`src/rtl/wash_program_scheduler.sv`:
```
// Programme timer/sequencer: latches a wash programme, times wash and spin phases via a prescaled unit counter.
// Optional multi-pass rinse operation enabled by `define WASH_RINSE_EN; programme select port is program_sel (program is reserved).
module wash_program_scheduler #(
  parameter int TICK_DIV = 1000,
  parameter int UNIT_W   = 4
) (
  input  logic       clk,
  input  logic       reset,
  input  logic       start,
  input  logic [1:0] program_sel,
  input  logic       wash_active,
  input  logic       spin_active,
  output logic       cycle_time_out,
  output logic       spin_time_out,
  output logic       rinse_req,
  output logic       busy,
  output logic       done
);
  localparam int PRE_W = (TICK_DIV > 1) ? $clog2(TICK_DIV) : 1;

  typedef enum logic [2:0] {
    IDLE, WASH_WAIT, WASH_RUN, WASH_EXP, SPIN_WAIT, SPIN_RUN, SPIN_EXP, DONE_S
  } state_t;

  typedef struct packed {
    logic [UNIT_W-1:0] wash;
    logic [UNIT_W-1:0] spin;
`ifdef WASH_RINSE_EN
    logic [1:0]        passes;
`endif
  } prog_cfg_t;

  function automatic prog_cfg_t prog_table(input logic [1:0] p);
    prog_cfg_t c;
    case (p)
      2'd0:    begin c.wash = UNIT_W'(4);  c.spin = UNIT_W'(2); end
      2'd1:    begin c.wash = UNIT_W'(8);  c.spin = UNIT_W'(4); end
      2'd2:    begin c.wash = UNIT_W'(12); c.spin = UNIT_W'(6); end
      default: begin c.wash = UNIT_W'(6);  c.spin = UNIT_W'(1); end
    endcase
`ifdef WASH_RINSE_EN
    case (p)
      2'd1:    c.passes = 2'd2;
      2'd2:    c.passes = 2'd3;
      default: c.passes = 2'd1;
    endcase
`endif
    return c;
  endfunction

  state_t            state_q, state_d;
  logic [1:0]        prog_q, prog_d;
  logic [PRE_W-1:0]  pre_q, pre_d;
  logic [UNIT_W-1:0] unit_q, unit_d;
  logic              cto_q, cto_d, sto_q, sto_d, rinse_q, rinse_d;
  logic              busy_q, busy_d, done_q, done_d;
`ifdef WASH_RINSE_EN
  logic [1:0]        pass_q, pass_d;
`endif

  prog_cfg_t         cfg;
  logic              run_active, wrap, hit;
  logic [UNIT_W-1:0] target;

  assign cfg = prog_table(prog_q);

  always_comb begin
    state_d    = state_q;
    prog_d     = prog_q;
    pre_d      = pre_q;
    unit_d     = unit_q;
    cto_d      = cto_q;
    sto_d      = sto_q;
    rinse_d    = rinse_q;
    busy_d     = busy_q;
    done_d     = 1'b0;
`ifdef WASH_RINSE_EN
    pass_d     = pass_q;
`endif
    run_active = (state_q == SPIN_RUN) ? spin_active : wash_active;
    target     = (state_q == SPIN_RUN) ? cfg.spin : cfg.wash;
    wrap       = (pre_q == PRE_W'(TICK_DIV - 1));
    hit        = 1'b0;

    case (state_q)
      IDLE: if (start) begin
        prog_d  = program_sel;
        busy_d  = 1'b1;
`ifdef WASH_RINSE_EN
        pass_d  = 2'd0;
`endif
        state_d = WASH_WAIT;
      end
      WASH_WAIT: if (wash_active) begin
        pre_d   = '0;
        unit_d  = '0;
        rinse_d = 1'b0;
        state_d = WASH_RUN;
      end
      WASH_RUN, SPIN_RUN: if (run_active) begin
        // Inactive phase input freezes both counters; the unit counter never passes its target.
        if (wrap) begin
          pre_d = '0;
          if (unit_q < target) unit_d = unit_q + 1'b1;
          hit = (unit_d == target);
        end else begin
          pre_d = pre_q + 1'b1;
        end
        if (hit) begin
          if (state_q == WASH_RUN) begin
            cto_d   = 1'b1;
            state_d = WASH_EXP;
          end else begin
            sto_d   = 1'b1;
            state_d = SPIN_EXP;
          end
        end
      end
      WASH_EXP: if (!wash_active) begin
        cto_d   = 1'b0;
        state_d = SPIN_WAIT;
`ifdef WASH_RINSE_EN
        pass_d  = pass_q + 2'd1;
        if ((pass_q + 2'd1) < cfg.passes) begin
          rinse_d = 1'b1;
          state_d = WASH_WAIT;
        end
`endif
      end
      SPIN_WAIT: if (spin_active) begin
        pre_d   = '0;
        unit_d  = '0;
        state_d = SPIN_RUN;
      end
      SPIN_EXP: if (!spin_active) begin
        sto_d   = 1'b0;
        done_d  = 1'b1;
        state_d = DONE_S;
      end
      DONE_S: begin
        busy_d  = 1'b0;
        state_d = IDLE;
      end
      default: state_d = IDLE;
    endcase
  end

  always_ff @(posedge clk) begin
    if (!reset) begin
      state_q <= IDLE;
      prog_q  <= '0;
      pre_q   <= '0;
      unit_q  <= '0;
      cto_q   <= 1'b0;
      sto_q   <= 1'b0;
      rinse_q <= 1'b0;
      busy_q  <= 1'b0;
      done_q  <= 1'b0;
`ifdef WASH_RINSE_EN
      pass_q  <= '0;
`endif
    end else begin
      state_q <= state_d;
      prog_q  <= prog_d;
      pre_q   <= pre_d;
      unit_q  <= unit_d;
      cto_q   <= cto_d;
      sto_q   <= sto_d;
      rinse_q <= rinse_d;
      busy_q  <= busy_d;
      done_q  <= done_d;
`ifdef WASH_RINSE_EN
      pass_q  <= pass_d;
`endif
    end
  end

  assign cycle_time_out = cto_q;
  assign spin_time_out  = sto_q;
  assign rinse_req      = rinse_q;
  assign busy           = busy_q;
  assign done           = done_q;
endmodule

```
`config.mk`:
```
export PLATFORM = asap7
export DESIGN_NAME = wash_program_scheduler
export DESIGN_NICKNAME = d
export VERILOG_FILES = /design/src/rtl/wash_program_scheduler.sv
export SDC_FILE = /design/constraint.sdc
export NUM_CORES = 1
export LEC_CHECK = 0
export BUFFER_PORTS_ARGS = -buffer_cell BUFx2_ASAP7_75t_R
export CAP_MARGIN = 15
export CORE_UTILIZATION = 60
export CORNER = TC
export DETAILED_ROUTE_END_ITERATION = 16
export HOLD_SLACK_MARGIN = 5.0
export PLACE_DENSITY = 0.78
export SKIP_CTS_REPAIR_TIMING = 1
export SYNTH_ARGS = -nofsm -noshare
export SYNTH_HDL_FRONTEND = slang
export SYNTH_SLANG_ARGS = --single-unit
export TNS_END_PERCENT = 20
```
`constraint.sdc`:
```
# times in ps, capacitances in fF
create_clock -name clk -period 450 [get_ports clk]
set_input_delay 90 -clock clk [delete_from_list [all_inputs] [get_ports clk]]
set_output_delay 90 -clock clk [all_outputs]
set_load 2 [all_outputs]
```
`asap7_excerpts/config.mk`:
```
# From asap7/config.mk (excerpt)
# The design's config.mk overrides what is set with ?=.
export DONT_USE_CELLS          = *x1p*_ASAP7* *xp*_ASAP7*
export DONT_USE_CELLS          += SDF* ICG*
export PLACE_DENSITY ?= 0.60
export MIN_ROUTING_LAYER       ?= M2
export MIN_CLK_ROUTING_LAYER   ?= M4
export MAX_ROUTING_LAYER       ?= M7
```
`asap7_excerpts/tech.lef`:
```
# From asap7/lef/asap7_tech_1x_201209.lef (excerpt)
LAYER M2
  TYPE ROUTING ;
  DIRECTION HORIZONTAL ;
  WIDTH 0.018 ;
  PITCH 0.045 0.036 ;
END M2
LAYER M3
  TYPE ROUTING ;
  DIRECTION VERTICAL ;
  PITCH 0.036 ;
  WIDTH 0.018 ;
END M3
LAYER M4
  TYPE ROUTING ;
  DIRECTION HORIZONTAL ;
  PITCH 0.048 ;
  WIDTH 0.024 ;
END M4
LAYER M5
  TYPE ROUTING ;
  DIRECTION VERTICAL ;
  PITCH 0.048 ;
  WIDTH 0.024 ;
END M5
LAYER M6
  TYPE ROUTING ;
  DIRECTION HORIZONTAL ;
  PITCH 0.064 ;
  WIDTH 0.032 ;
END M6
LAYER M7
  TYPE ROUTING ;
  DIRECTION VERTICAL ;
  PITCH 0.064 ;
  WIDTH 0.032 ;
  TYPE ROUTING ;
  DIRECTION VERTICAL ;
END M7
# From asap7/lef/asap7sc7p5t_28_R_1x_220121a.lef (excerpt)
SITE asap7sc7p5t
  CLASS CORE ;
  SIZE 0.054 BY 0.270 ;
END asap7sc7p5t
```
`asap7_excerpts/setRC.tcl`:
```
# From asap7/setRC.tcl (excerpt)
# kohm/um and fF/um, for estimates until the routed wires are extracted.
set_layer_rc -layer M2 -resistance 4.62311E-02 -capacitance 1.84542E-01
set_layer_rc -layer M3 -resistance 3.63251E-02 -capacitance 1.53955E-01
set_layer_rc -layer M4 -resistance 2.03083E-02 -capacitance 1.89434E-01
set_layer_rc -layer M5 -resistance 1.93005E-02 -capacitance 1.71593E-01
set_layer_rc -layer M6 -resistance 1.18619E-02 -capacitance 1.76146E-01
set_layer_rc -layer M7 -resistance 1.25311E-02 -capacitance 1.47030E-01
set_wire_rc -signal -resistance 3.23151E-02 -capacitance 1.73323E-01
set_wire_rc -clock -resistance 5.13971E-02 -capacitance 1.44549E-01
```
`asap7_excerpts/cells.lib`:
```
/* Parts of the Liberty data used for synthesis and timing (excerpt, values as in the source).
   Cells: for some kinds of gate, the type with the most instances after synthesis of run 1. It also
   covers part of the worst setup path after synthesis of run 1. Delay tables are given for some
   arcs of that path. The other tables are samples, cut to their first index points. Units and
   nominal conditions, the same in each file, are given once. Everything else is left out. */
/* asap7/lib/NLDM/asap7sc7p5t_INVBUF_RVT_TT_nldm_220122.lib.gz */
library (asap7sc7p5t_INVBUF_RVT_TT_nldm_211120) {
  delay_model : table_lookup;
  capacitive_load_unit (1,ff);
  leakage_power_unit : "1pW";
  time_unit : "1ps";
  voltage_unit : "1V";
  input_threshold_pct_fall : 50;
  input_threshold_pct_rise : 50;
  nom_temperature : 25;
  nom_voltage : 0.7;
  output_threshold_pct_fall : 50;
  output_threshold_pct_rise : 50;
  slew_lower_threshold_pct_fall : 10;
  slew_lower_threshold_pct_rise : 10;
  slew_upper_threshold_pct_fall : 90;
  slew_upper_threshold_pct_rise : 90;
  operating_conditions (PVT_0P7V_25C) {
    process : 1;
    temperature : 25;
    voltage : 0.7;
  }
  cell (INVx1_ASAP7_75t_R) {
    area : 0.04374;
    leakage_power () {
      value : 51.1588;
    }
    pin (Y) {
      direction : output;
      function : "!A";
    }
    pin (A) {
      direction : input;
      capacitance : 0.619928;
      rise_capacitance : 0.619928;
      fall_capacitance : 0.619647;
    }
  }
}
/* asap7/lib/NLDM/asap7sc7p5t_SEQ_RVT_TT_nldm_220123.lib */
library (asap7sc7p5t_SEQ_RVT_TT_nldm_220123) {
  lu_table_template (delay_template_7x7) {
    variable_1 : input_net_transition;
    variable_2 : total_output_net_capacitance;
  }
  power_lut_template (passive_power_template_7x1) {
    variable_1 : input_transition_time;
  }
  cell (DFFHQNx1_ASAP7_75t_R) {
    area : 0.2916;
    leakage_power () {
      value : 229.737;
    }
    pin (QN) {
      direction : output;
      function : "IQN";
      timing () {
        related_pin : "CLK";
        timing_sense : non_unate;
        timing_type : rising_edge;
        cell_fall (delay_template_7x7) {
          index_1 ("5, 10, 20, 40, 80, 160, 320");
          index_2 ("0.72, 1.44, 2.88, 5.76, 11.52, 23.04, 46.08");
          values ( \
            "45.3965, 50.6291, 58.9449, 71.3712, 92.0028, 130.155, 205.035", \
            "47.1353, 52.3665, 60.6831, 73.1098, 93.7363, 131.906, 206.78", \
            "50.4067, 55.6394, 63.9543, 76.3841, 97.0178, 135.181, 210.049", \
            "56.0443, 61.2689, 69.5821, 82.014, 102.663, 140.816, 215.688", \
            "63.7522, 69.0054, 77.3232, 89.7627, 110.403, 148.556, 223.446", \
            "74.2208, 79.4393, 87.7537, 100.194, 120.85, 159.017, 233.905", \
            "88.24, 93.4425, 101.744, 114.199, 134.848, 173.039, 247.907" \
          );
        }
      }
    }
    pin (CLK) {
      direction : input;
      capacitance : 0.474736;
      rise_capacitance : 0.474467;
      fall_capacitance : 0.474736;
      internal_power () {
        when : "(!D * !QN)";
        fall_power (passive_power_template_7x1) {
          index_1 ("5, 10, 20");
          values ( \
            "0.573837, 0.570405, 0.564506" \
          );
        }
      }
    }
    pin (D) {
      direction : input;
      capacitance : 0.558822;
      rise_capacitance : 0.558822;
      fall_capacitance : 0.555706;
    }
    ff (IQN,IQNN) {
      clocked_on : "CLK";
      next_state : "!D";
    }
  }
}
/* asap7/lib/NLDM/asap7sc7p5t_SIMPLE_RVT_TT_nldm_211120.lib.gz */
library (asap7sc7p5t_SIMPLE_RVT_TT_nldm_211120) {
  lu_table_template (delay_template_7x7_x1) {
    variable_1 : input_net_transition;
    variable_2 : total_output_net_capacitance;
  }
  power_lut_template (power_template_7x7_x1) {
    variable_1 : input_transition_time;
    variable_2 : total_output_net_capacitance;
  }
  cell (AND3x1_ASAP7_75t_R) {
    area : 0.08748;
    leakage_power () {
      value : 100.76;
    }
    pin (Y) {
      direction : output;
      function : "(A * B * C)";
      timing () {
        related_pin : "C";
        timing_sense : positive_unate;
        timing_type : combinational;
        cell_rise (delay_template_7x7_x1) {
          index_1 ("5, 10, 20, 40, 80, 160, 320");
          index_2 ("0.72, 1.44, 2.88, 5.76, 11.52, 23.04, 46.08");
          values ( \
            "23.3016, 27.0503, 33.5195, 45.324, 68.1895, 113.614, 204.341", \
            "24.2844, 28.0267, 34.4878, 46.3021, 69.1707, 114.61, 205.326", \
            "26.0358, 29.7683, 36.2138, 48.0218, 70.8849, 116.319, 207.043", \
            "28.9377, 32.7618, 39.3041, 51.1692, 74.0579, 119.489, 210.214", \
            "33.3822, 37.2865, 43.9505, 56.0574, 79.0223, 124.483, 215.224", \
            "39.6781, 43.7865, 50.6245, 62.7533, 85.8418, 131.498, 222.377", \
            "48.1156, 52.6303, 59.9047, 72.4038, 95.6326, 141.312, 232.267" \
          );
        }
      }
    }
    pin (A) {
      direction : input;
      capacitance : 0.589755;
      rise_capacitance : 0.589102;
      fall_capacitance : 0.589755;
    }
    pin (B) {
      direction : input;
      capacitance : 0.553015;
      rise_capacitance : 0.553015;
      fall_capacitance : 0.541101;
    }
    pin (C) {
      direction : input;
      capacitance : 0.55229;
      rise_capacitance : 0.55229;
      fall_capacitance : 0.539277;
    }
  }
  cell (OR4x1_ASAP7_75t_R) {
    area : 0.10206;
    leakage_power () {
      value : 88.8269;
    }
    pin (Y) {
      direction : output;
      function : "(A) + (B) + (C) + (D)";
      timing () {
        related_pin : "D";
        timing_sense : positive_unate;
        timing_type : combinational;
        cell_fall (delay_template_7x7_x1) {
          index_1 ("5, 10, 20, 40, 80, 160, 320");
          index_2 ("0.72, 1.44, 2.88, 5.76, 11.52, 23.04, 46.08");
          values ( \
            "36.674, 40.7448, 47.3437, 58.3922, 78.1093, 115.792, 190.54", \
            "37.6846, 41.7428, 48.3407, 59.393, 79.099, 116.809, 191.546", \
            "39.549, 43.6281, 50.2253, 61.2706, 80.98, 118.685, 193.412", \
            "42.9612, 47.0284, 53.5922, 64.6341, 84.3385, 122.039, 196.768", \
            "47.8582, 52.0525, 58.8766, 70.0989, 89.9795, 127.712, 202.461", \
            "54.7942, 59.236, 66.3184, 77.8726, 98.0583, 136.125, 210.858", \
            "65.7483, 70.5089, 78.165, 90.1969, 110.737, 148.931, 224.166" \
          );
        }
      }
      internal_power () {
        related_pin : "D";
        rise_power (power_template_7x7_x1) {
          index_1 ("5, 10");
          index_2 ("0.72, 1.44, 2.88");
          values ( \
            "0.0961952, 0.100153, 0.1036", \
            "0.0931204, 0.0968892, 0.100507" \
          );
        }
      }
    }
    pin (A) {
      direction : input;
      capacitance : 0.596175;
      rise_capacitance : 0.596175;
      fall_capacitance : 0.592498;
    }
    pin (B) {
      direction : input;
      capacitance : 0.551855;
      rise_capacitance : 0.541074;
      fall_capacitance : 0.551855;
    }
    pin (C) {
      direction : input;
      capacitance : 0.547777;
      rise_capacitance : 0.537029;
      fall_capacitance : 0.547777;
    }
    pin (D) {
      direction : input;
      capacitance : 0.567232;
      rise_capacitance : 0.554792;
      fall_capacitance : 0.567232;
    }
  }
}
```
**Use of the excerpt's cells after synthesis of run 1**

Cells by type:

| library cell | count | area (um^2) |
|---|---|---|
| DFFHQNx1 | 23 | 6.707 |
| INVx1 | 19 | 0.831 |
| OR4x1 | 13 | 1.327 |
| AND3x1 | 13 | 1.137 |
| other types (29) | 125 | 13.414 |
| all cells | 193 | 23.415 |

**Worst setup path after synthesis of run 1, arc by arc**

No wires, ideal clock.

- Path type: reg2reg
- Clock arrival at the launching flip-flop: 0.0 ps

Arc by arc:

| library cell | pins | edges | input transition (ps) | load capacitance (fF) | cell delay (ps) |
|---|---|---|---|---|---|
| DFFHQNx1 | CLK to QN | rise to fall | 0.0 | 4.75 | 65.3 |
| INVx2 | A to Y | fall to rise | 46.8 | 2.18 | 18.6 |
| AND2x2 | B to Y | rise to rise | 21.2 | 1.50 | 24.5 |
| OA211x2 | A2 to Y | rise to rise | 12.8 | 1.02 | 26.6 |
| NOR2x1 | B to Y | rise to fall | 12.5 | 4.78 | 23.5 |
| OR3x1 | C to Y | fall to fall | 37.9 | 3.09 | 44.8 |
| OR4x1 | D to Y | fall to fall | 27.8 | 0.53 | 39.8 |
| BUFx2 | A to Y | fall to fall | 13.0 | 5.64 | 29.3 |
| OR4x1 | D to Y | fall to fall | 23.3 | 1.50 | 44.5 |
| XOR2x2 | B to Y | fall to rise | 20.0 | 0.55 | 35.4 |
| AND3x1 | C to Y | rise to rise | 9.0 | 0.56 | 23.2 |

- Arrival: 375.5 ps
- Required time: 429.6 ps
- Path slack: 54.2 ps

==> out/results.tsv, run 1 <==
metric	value	unit
cts_sinks	23	
grt_pass1_wl	708	um
worstSetupStartpointType	register	
initial_core_util	0.635	
cts_tree	done	
nets	207	
hp-start	program_sel[0]	
synth_compound_area_frac	0.258	
rsz0062_at_grt	no	
ys_ff_latch	23	
synth.area.top_cells	DFFHQNx1, OR4x1, OA211x2, AND3x1, AO21x1	
drt_pass1_iterations	2	
leakage	22.3	nW
grt_max_degree	16	
fillers	220	
synth.top_cell.area_share	0.286	
cts-buffers-inserted	3	
rows	22	
area_growth	7.72	%
mostFrequentLayoutCells	DFFHQNx1, INVx1, OR4x1, AND3x1, BUFx2	
io_buffers	10	
critPathRequiredTime	489	ps
ys_types	33	
yosys.area.top_type	DFFHQNx1	
hold_viol_final	0	
antenna_cells	0	
synthAdderAreaFrac	0	
final_layout_size_suffix_gt1_frac	0.317	
synth_nets	200	
crit_chain	INVx1 > AND2x2 > OA211x2 > NOR2x1 > OR3x1 > OR4x1 > OR4x1 > XOR2x2 > AND3x1	
die_w	8.25	um
route.vias.total	1726	
final_util	0.684	
vias_per_cell	7.10	
dp_hpwl	310	um
worstHoldPathType	in2reg	
ios	12	
fin_ws	42.0	ps
ff2ff_setup_slack	42	ps
cp_num_buf_inv	1	
cp_max_fo	12	
cap_violations	0	
die_h	8.25	um
crit_arrival	447	ps
dpl_cell_area	24.8	um2
wl	412	um
gp_congestion	0.539	
worstSkewPairLatency	50	ps
synth_cells	193	
yosysSeqAreaShare	0.286	
rr_startpoint	state_q[1]	
ant_nets	0	
p_per_area	8730	nW/um2
hold_depth	2	
ir_worst_vdd	2.25	mV
dieArea	68.0	um2
synthArstFlopShare	0	
yosys_warnings	1	
tightest_slew	84.8	ps
dominantRegCellSynth	DFFHQNx1	
drv_slew	0	
clk_pin_slew_worst_paths	43	ps
avgSynthCellArea	0.121	um2
min_period_over_period	0.907	
criticalPathCategory	reg2reg	
synth_area	23.4	um2
min_period	408	ps
wl_per_cell	1.70	um
cpPeakStageDelay	65	ps
grt_pass1_vias	1594	
dp_slack	47.2	ps
cts_buffer_depth	2	
synth_xor_area_frac	0.0760	
power	220	uW
r2r_end	pre_q[8]	
cts_root_buf	BUFx2	
first_iter_violations	44	
synth_comb_area_leader	simple AND/OR/NAND/NOR gates	
synth-simple-area-share	0.295	
core-area	36.9	um2
status	complete, no violations	
grt_util_all_layers	0.0794	
layout_commonest_cell	DFFHQNx1	
critPathCaptureType	register	
holdPathEnd	prog_q[0]	
fin_setup_tns	0	ps
critPathSlowestCell	OR4x1	
slew_headroom	0.735	
r2r_cells	9	
drcViolationCount	0	
h-tree-depth	1	
skew	4.69	ps
grt_overflow	0	
finalSetupViolCount	0	
final_cell_area	25.2	um2
clock.fmax	2450	MHz
crit_top_cell	OR4x1	
cp_top_family	simple AND/OR/NAND/NOR gates	
[Yosys cell counts, types with 6 or more instances]
cell	number
OR3x1	9
INVx1	19
BUFx2	9
OR4x1	13
OA21x2	7
OA211x2	11
DFFHQNx1	23
NOR2x1	12
XOR2x2	6
NAND2x1	10
AND4x1	7
AND2x2	7
AO21x1	12
AND3x1	13
[power by group]
part           total, mW  internal, mW  leakage [nW]  switching, mW
Sequential        0.0747        0.0693          5.07        0.00530
Clock             0.0359        0.0162         0.512         0.0197
Combinational      0.110        0.0485          16.8         0.0613
[logic make-up after synthesis]
logic type	Yosys count
and+or+nand+nor	75
AOI/OAI and AO/OA	50
buffers and inverters	33
DFF	23
xor gates and xnor gates	11
other	1
[worst reg2reg max path, stage delays in order, from the launching register on]
cell and delay (ps):
DFFHQNx1 61, INVx1 46, AND2x2 33, OA211x2 27, NOR2x1 12, OR3x1 42, OR4x1 65, OR4x1 51
XOR2x2 36, AND3x1 24
[per-stage QoR]
stage,hold WS [ps],instances
6_report,64.1,243
5_1_grt,63.3,243
4_1_cts,64.8,243
3_5_place_dp,70.0,239
3_3_place_gp,69.1,239
2_1_floorplan,66.7,193
[registers in the layout (all words and copies together) (netlist names)]
register,flops
state_q,3
done,1
unit_q,4
cycle_time_out,1
pre_q,10
busy,1
prog_q,2
spin_time_out,1
[routing by layer]
layer,global-route usage,wire (um),vias up,share of wire
M2,0.203,173,935,0.42
M7,0,0,-,0
M5,0.0155,5,0,0.012
M1,-,-,698,-
M3,0.146,198,84,0.48
M4,0.0221,34,9,0.083
M6,0,0,0,0
[worst max path at each step]
| stage | startpoint | end | slack, ps | depth (start not counted) |
|---|---|---|---|---|
| 2_1_floorplan | state_q[0] | pre_q[8] | 54 | 10 |
| 3_3_place_gp | state_q[1] | pre_q[8] | 54 | 9 |
| 3_5_place_dp | state_q[1] | pre_q[8] | 47 | 9 |
| 4_1_cts | state_q[1] | pre_q[8] | 44 | 9 |
| 5_1_grt | state_q[1] | pre_q[8] | 27 | 9 |
| 6_report | state_q[1] | pre_q[8] | 42 | 9 |
[area by class of cell]
class                   instances  area [um2]  share of cell area
clock buffers                   4       0.423              0.0168
tie cells                       1      0.0437             0.00173
inverters                      21       0.948              0.0376
flip-flops and latches         23        6.71               0.266
well taps                      44        1.28              0.0509
multi-input cells             136        14.7               0.584
repair buffers                 14        1.08              0.0428
Note: power is estimated with default switching activity, not from simulation.
==> inputs of run 2 (changes only) <==
--- a/config.mk
+++ b/config.mk
@@ -7,11 +7,11 @@
 export LEC_CHECK = 0
 export BUFFER_PORTS_ARGS = -buffer_cell BUFx2_ASAP7_75t_R
 export CAP_MARGIN = 15
-export CORE_UTILIZATION = 60
+export CORE_UTILIZATION = 42
 export CORNER = TC
 export DETAILED_ROUTE_END_ITERATION = 16
 export HOLD_SLACK_MARGIN = 5.0
-export PLACE_DENSITY = 0.78
+export PLACE_DENSITY = 0.58
 export SKIP_CTS_REPAIR_TIMING = 1
 export SYNTH_ARGS = -nofsm -noshare
 export SYNTH_HDL_FRONTEND = slang
==> out/results.tsv, run 2 (synthesis results as in run 1) <==
metric	value	unit
status	complete, no violations	
drt_pass1_iterations	3	
nets	208	
slew_headroom	0.734	
multi_input_area	14.7	um2
hold_depth	2	
holdPathEnd	prog_q[0]	
die_h	9.47	um
area_growth	10.3	%
skew	5.21	ps
min_period	400	ps
layout_commonest_cell	DFFHQNx1	
worstSetupStartpointType	register	
vias_per_cell	6.65	
ff2ff_setup_slack	50	ps
antenna_cells	0	
cts_tree	done	
criticalPathCategory	reg2reg	
first_iter_violations	25	
cp_max_fo	10	
drv_slew	0	
core-area	53.9	um2
crit_arrival	437	ps
route.vias.total	1689	
grt_pass1_vias	1613	
fin_ws	49.6	ps
grt_max_degree	16	
finalNonFillerCells	254	
cts-buffers-inserted	3	
cts_root_buf	BUFx2	
final_cell_area	25.8	um2
r2r_cells	9	
dp_hpwl	315	um
cts_sinks	23	
ff_latch_area	6.71	um2
r2r_end	state_q[0]	
wl_per_cell	1.60	um
largest_registers	pre_q (10), unit_q (4), state_q (3)	
clk_pin_slew_worst_paths	43	ps
initial_core_util	0.434	
critPathRequiredTime	487	ps
fillers	298	
min_period_over_period	0.890	
h-tree-depth	1	
drcViolationCount	0	
grt_overflow	0	
ant_nets	0	
worstHoldPathType	in2reg	
grt_util_all_layers	0.0583	
finalSetupViolCount	0	
fin_setup_tns	0	ps
rows	27	
final_layout_size_suffix_gt1_frac	0.320	
critPathCaptureType	register	
wl	407	um
dp_slack	56.1	ps
clock.fmax	2500	MHz
dpl.cell_count	250	
grt_pass1_wl	688	um
die_w	9.47	um
leakage	22.9	nW
routed-wl-m4	19	um
rr_startpoint	state_q[2]	
ir_worst_vdd	1.49	mV
rsz0062_at_grt	no	
largest_reg_flops	10	
dieArea	89.6	um2
wl_m2	165	um
mostFrequentLayoutCells	DFFHQNx1, INVx1, OR4x1, AND3x1, BUFx2	
highest_layer	M5	
dpl_cell_area	25.2	um2
p_per_area	9060	nW/um2
ios	12	
hold_viol_final	0	
cts_buffer_depth	2	
worstSkewPairLatency	52	ps
hp-start	program_sel[0]	
io_buffers	10	
wl_m3	215	um
regMostFlops	pre_q	
gp_congestion	0.505	
tightest_slew	85.0	ps
cap_violations	0	
==> run 2: cell count changes in the layout (fill, tap and decap cells not counted) <==
cell,previous run,this run
BUFx3,4,5
BUFx24,0,1
BUFx10,1,0
==> run 2: final cells by class <==
class / count / area share
Inverter: 21 / 0.0367
Multi-Input combinational cell: 136 / 0.571
Tap cell: 54 / 0.0609
Tie cell: 1 / 0.00169
Timing Repair Buffer: 15 / 0.0451
Sequential cell: 23 / 0.260
Clock buffer: 4 / 0.0254
==> run 2: how the worst max path moves through the flow <==
stage	startpoint	end	slack (ps)	depth (start not counted)
final	state_q[2]	state_q[0]	50	9
after global routing	state_q[2]	state_q[0]	41	9
after CTS	state_q[2]	state_q[0]	52	9
after detailed placement	state_q[2]	spin_time_out	56	9
after global placement	state_q[2]	spin_time_out	60	9
after floorplan	state_q[0]	pre_q[8]	54	10
==> run 2: metal layers <==
| metal | global-route usage | up-vias |
|---|---|---|
| M1 | - | 701 |
| M2 | 0.125 | 927 |
| M3 | 0.126 | 52 |
| M4 | 0.0148 | 9 |
| M5 | 0.0140 | 0 |
| M6 | 0 | 0 |
| M7 | 0 | - |
==> run 2: report_power, final <==
part	total, mW	internal (mW)	switching, mW
combinational	0.109	0.0484	0.0609
sequential	0.0749	0.0693	0.00560
clock	0.0497	0.0289	0.0208
total	0.234	0.147	0.0873
==> run 2: critical path, stage by stage (launching register included) <==
cell      delay (ps)
DFFHQNx1          93
OR2x2             39
OA31x2            25
AO32x1            32
XNOR2x2           44
AO21x2            37
OR3x1             31
AND2x2            19
OR5x1             47
AOI211x1          17
==> run 2: metrics by stage <==
| stage | power, mW | hold WS, ps | util |
|---|---|---|---|
| floorplan | 0.176 | 66.7 | - |
| global placement | 0.187 | 69.0 | 0.467 |
| detailed placement | 0.187 | 69.7 | 0.467 |
| CTS | 0.235 | 63.3 | 0.479 |
| global route | 0.242 | 62.1 | 0.479 |
| finish | 0.234 | 63.4 | 0.479 |
==> inputs of run 3 (changes only) <==
--- a/config.mk
+++ b/config.mk
@@ -11,7 +11,7 @@
 export CORNER = TC
 export DETAILED_ROUTE_END_ITERATION = 16
 export HOLD_SLACK_MARGIN = 5.0
-export PLACE_DENSITY = 0.58
+export PLACE_DENSITY_LB_ADDON = 0.05
 export SKIP_CTS_REPAIR_TIMING = 1
 export SYNTH_ARGS = -nofsm -noshare
 export SYNTH_HDL_FRONTEND = slang
==> out/results.tsv, run 3 (synthesis results as in run 1) <==
metric	value	unit
status	complete, no violations	
critPathRequiredTime	490	ps
cp-startpoint	state_q[0]	
hold_viol_final	0	
cts_root_buf	BUFx2	
fin_setup_tns	0	ps
wl_per_cell	1.67	um
dieArea	89.6	um2
crit_chain	INVx2 > BUFx3 > AO31x2 > AO32x1 > XNOR2x2 > AO21x2 > OR3x1 > AND2x2 > OR5x1 > AOI211x1	
critPathCaptureType	register	
worstHoldPathType	in2reg	
ios	12	
drt_pass1_iterations	3	
criticalPathCategory	reg2reg	
rows	27	
slew_headroom	0.748	
clock.fmax	2490	MHz
grt_max_degree	16	
whs	64.7	ps
r2r_end	state_q[0]	
final_layout_size_suffix_gt1_frac	0.323	
cts_buffer_depth	2	
wl	427	um
crit_arrival	442	ps
cts-buffers-inserted	3	
r2r_cells	10	
drv_slew	0	
endpoint	state_q[0]	
grt_pass1_wl	718	um
tightest_slew	80.7	ps
grt_util_all_layers	0.0624	
critPathSlowestCell	DFFHQNx1	
fin_ws	47.9	ps
antenna_cells	0	
route.vias.total	1740	
largest_registers	pre_q (10), unit_q (4), state_q (3)	
grt_pass1_vias	1622	
p_per_area	8640	nW/um2
mostFrequentLayoutCells	DFFHQNx1, INVx1, OR4x1, AND3x1, BUFx2	
ant_nets	0	
skew	4.90	ps
drcViolationCount	0	
gp_congestion	0.545	
dp_slack	50.3	ps
h-tree-depth	1	
die_w	9.47	um
min_period	402	ps
cts_tree	done	
finalSetupViolCount	0	
dpl.cell_count	251	
largest_reg_flops	10	
regMostFlops	pre_q	
ir_worst_vdd	2.03	mV
core-area	53.9	um2
die_h	9.47	um
cpPeakStageDelay	86	ps
io_buffers	10	
leakage	22.7	nW
grt_overflow	0	
cp_max_fo	11	
hp-start	program_sel[0]	
rr_startpoint	state_q[0]	
cap_violations	0	
worstSetupStartpointType	register	
vias_per_cell	6.82	
initial_core_util	0.434	
rsz0062_at_grt	no	
min_period_over_period	0.893	
worstSkewPairLatency	51	ps
nets	209	
dp_hpwl	323	um
clk_pin_slew_worst_paths	43	ps
cts_sinks	23	
area_growth	9.72	%
ff2ff_setup_slack	48	ps
first_iter_violations	41	
finalNonFillerCells	255	
fillers	298	
layout_commonest_cell	DFFHQNx1	
## run 3: cell types whose count changed in the layout (fill, tap and decap cells not counted)
| cell | before | now |
|---|---|---|
| BUFx10 | 0 | 1 |
| BUFx24 | 1 | 0 |
| BUFx3 | 5 | 6 |
## run 3: cell type report
cell class                      count  area, um2  area share
Multi-Input combinational cell    136       14.7       0.574
Sequential cell                    23       6.71       0.261
Tap cell                           54       1.57      0.0613
Timing Repair Buffer               16       1.25      0.0488
Inverter                           21      0.948      0.0369
Clock buffer                        4      0.423      0.0165
Tie cell                            1     0.0437     0.00170
## run 3: report_power, final
group	total [mW]	switching [mW]	internal, mW
combinational	0.109	0.0591	0.0498
clock	0.0360	0.0198	0.0162
sequential	0.0772	0.00787	0.0694
total	0.222	0.0867	0.135
## run 3: how the worst min path moves through the flow
stage                      to  slack [ps]  cells after the start
finish              prog_q[0]          65                      2
detailed placement   pre_q[7]          70                      2
global route        prog_q[0]          62                      2
floorplan            pre_q[1]          67                      2
CTS                 prog_q[1]          64                      2
global placement     pre_q[7]          70                      2
## run 3: per-stage QoR
step / total power [mW] / utilization / cell area, um2
detailed placement: 0.189 / 0.469 / 25.3
finish: 0.222 / 0.476 / 25.7
CTS: 0.223 / 0.476 / 25.7
global route: 0.229 / 0.476 / 25.7
floorplan: 0.176 / - / 23.4
global placement: 0.189 / 0.469 / 25.3
## run 3: layer usage
| layer | GRT usage | wire length [um] | up-vias |
|---|---|---|---|
| M7 | 0 | 0 | - |
| M6 | 0 | 0 | 0 |
| M5 | 0.00967 | 5 | 0 |
| M4 | 0.0217 | 26 | 5 |
| M3 | 0.128 | 218 | 79 |
| M2 | 0.141 | 178 | 954 |
| M1 | - | - | 702 |
## run 3: critical path: cells and delay by family (launching register included)
kind	cells	cell delay, ps
AO/OA/AOI/OAI	4	109
XOR/XNOR	1	44
buffers and inverters	2	48
flip-flops	1	86
AND/OR/NAND/NOR	3	100
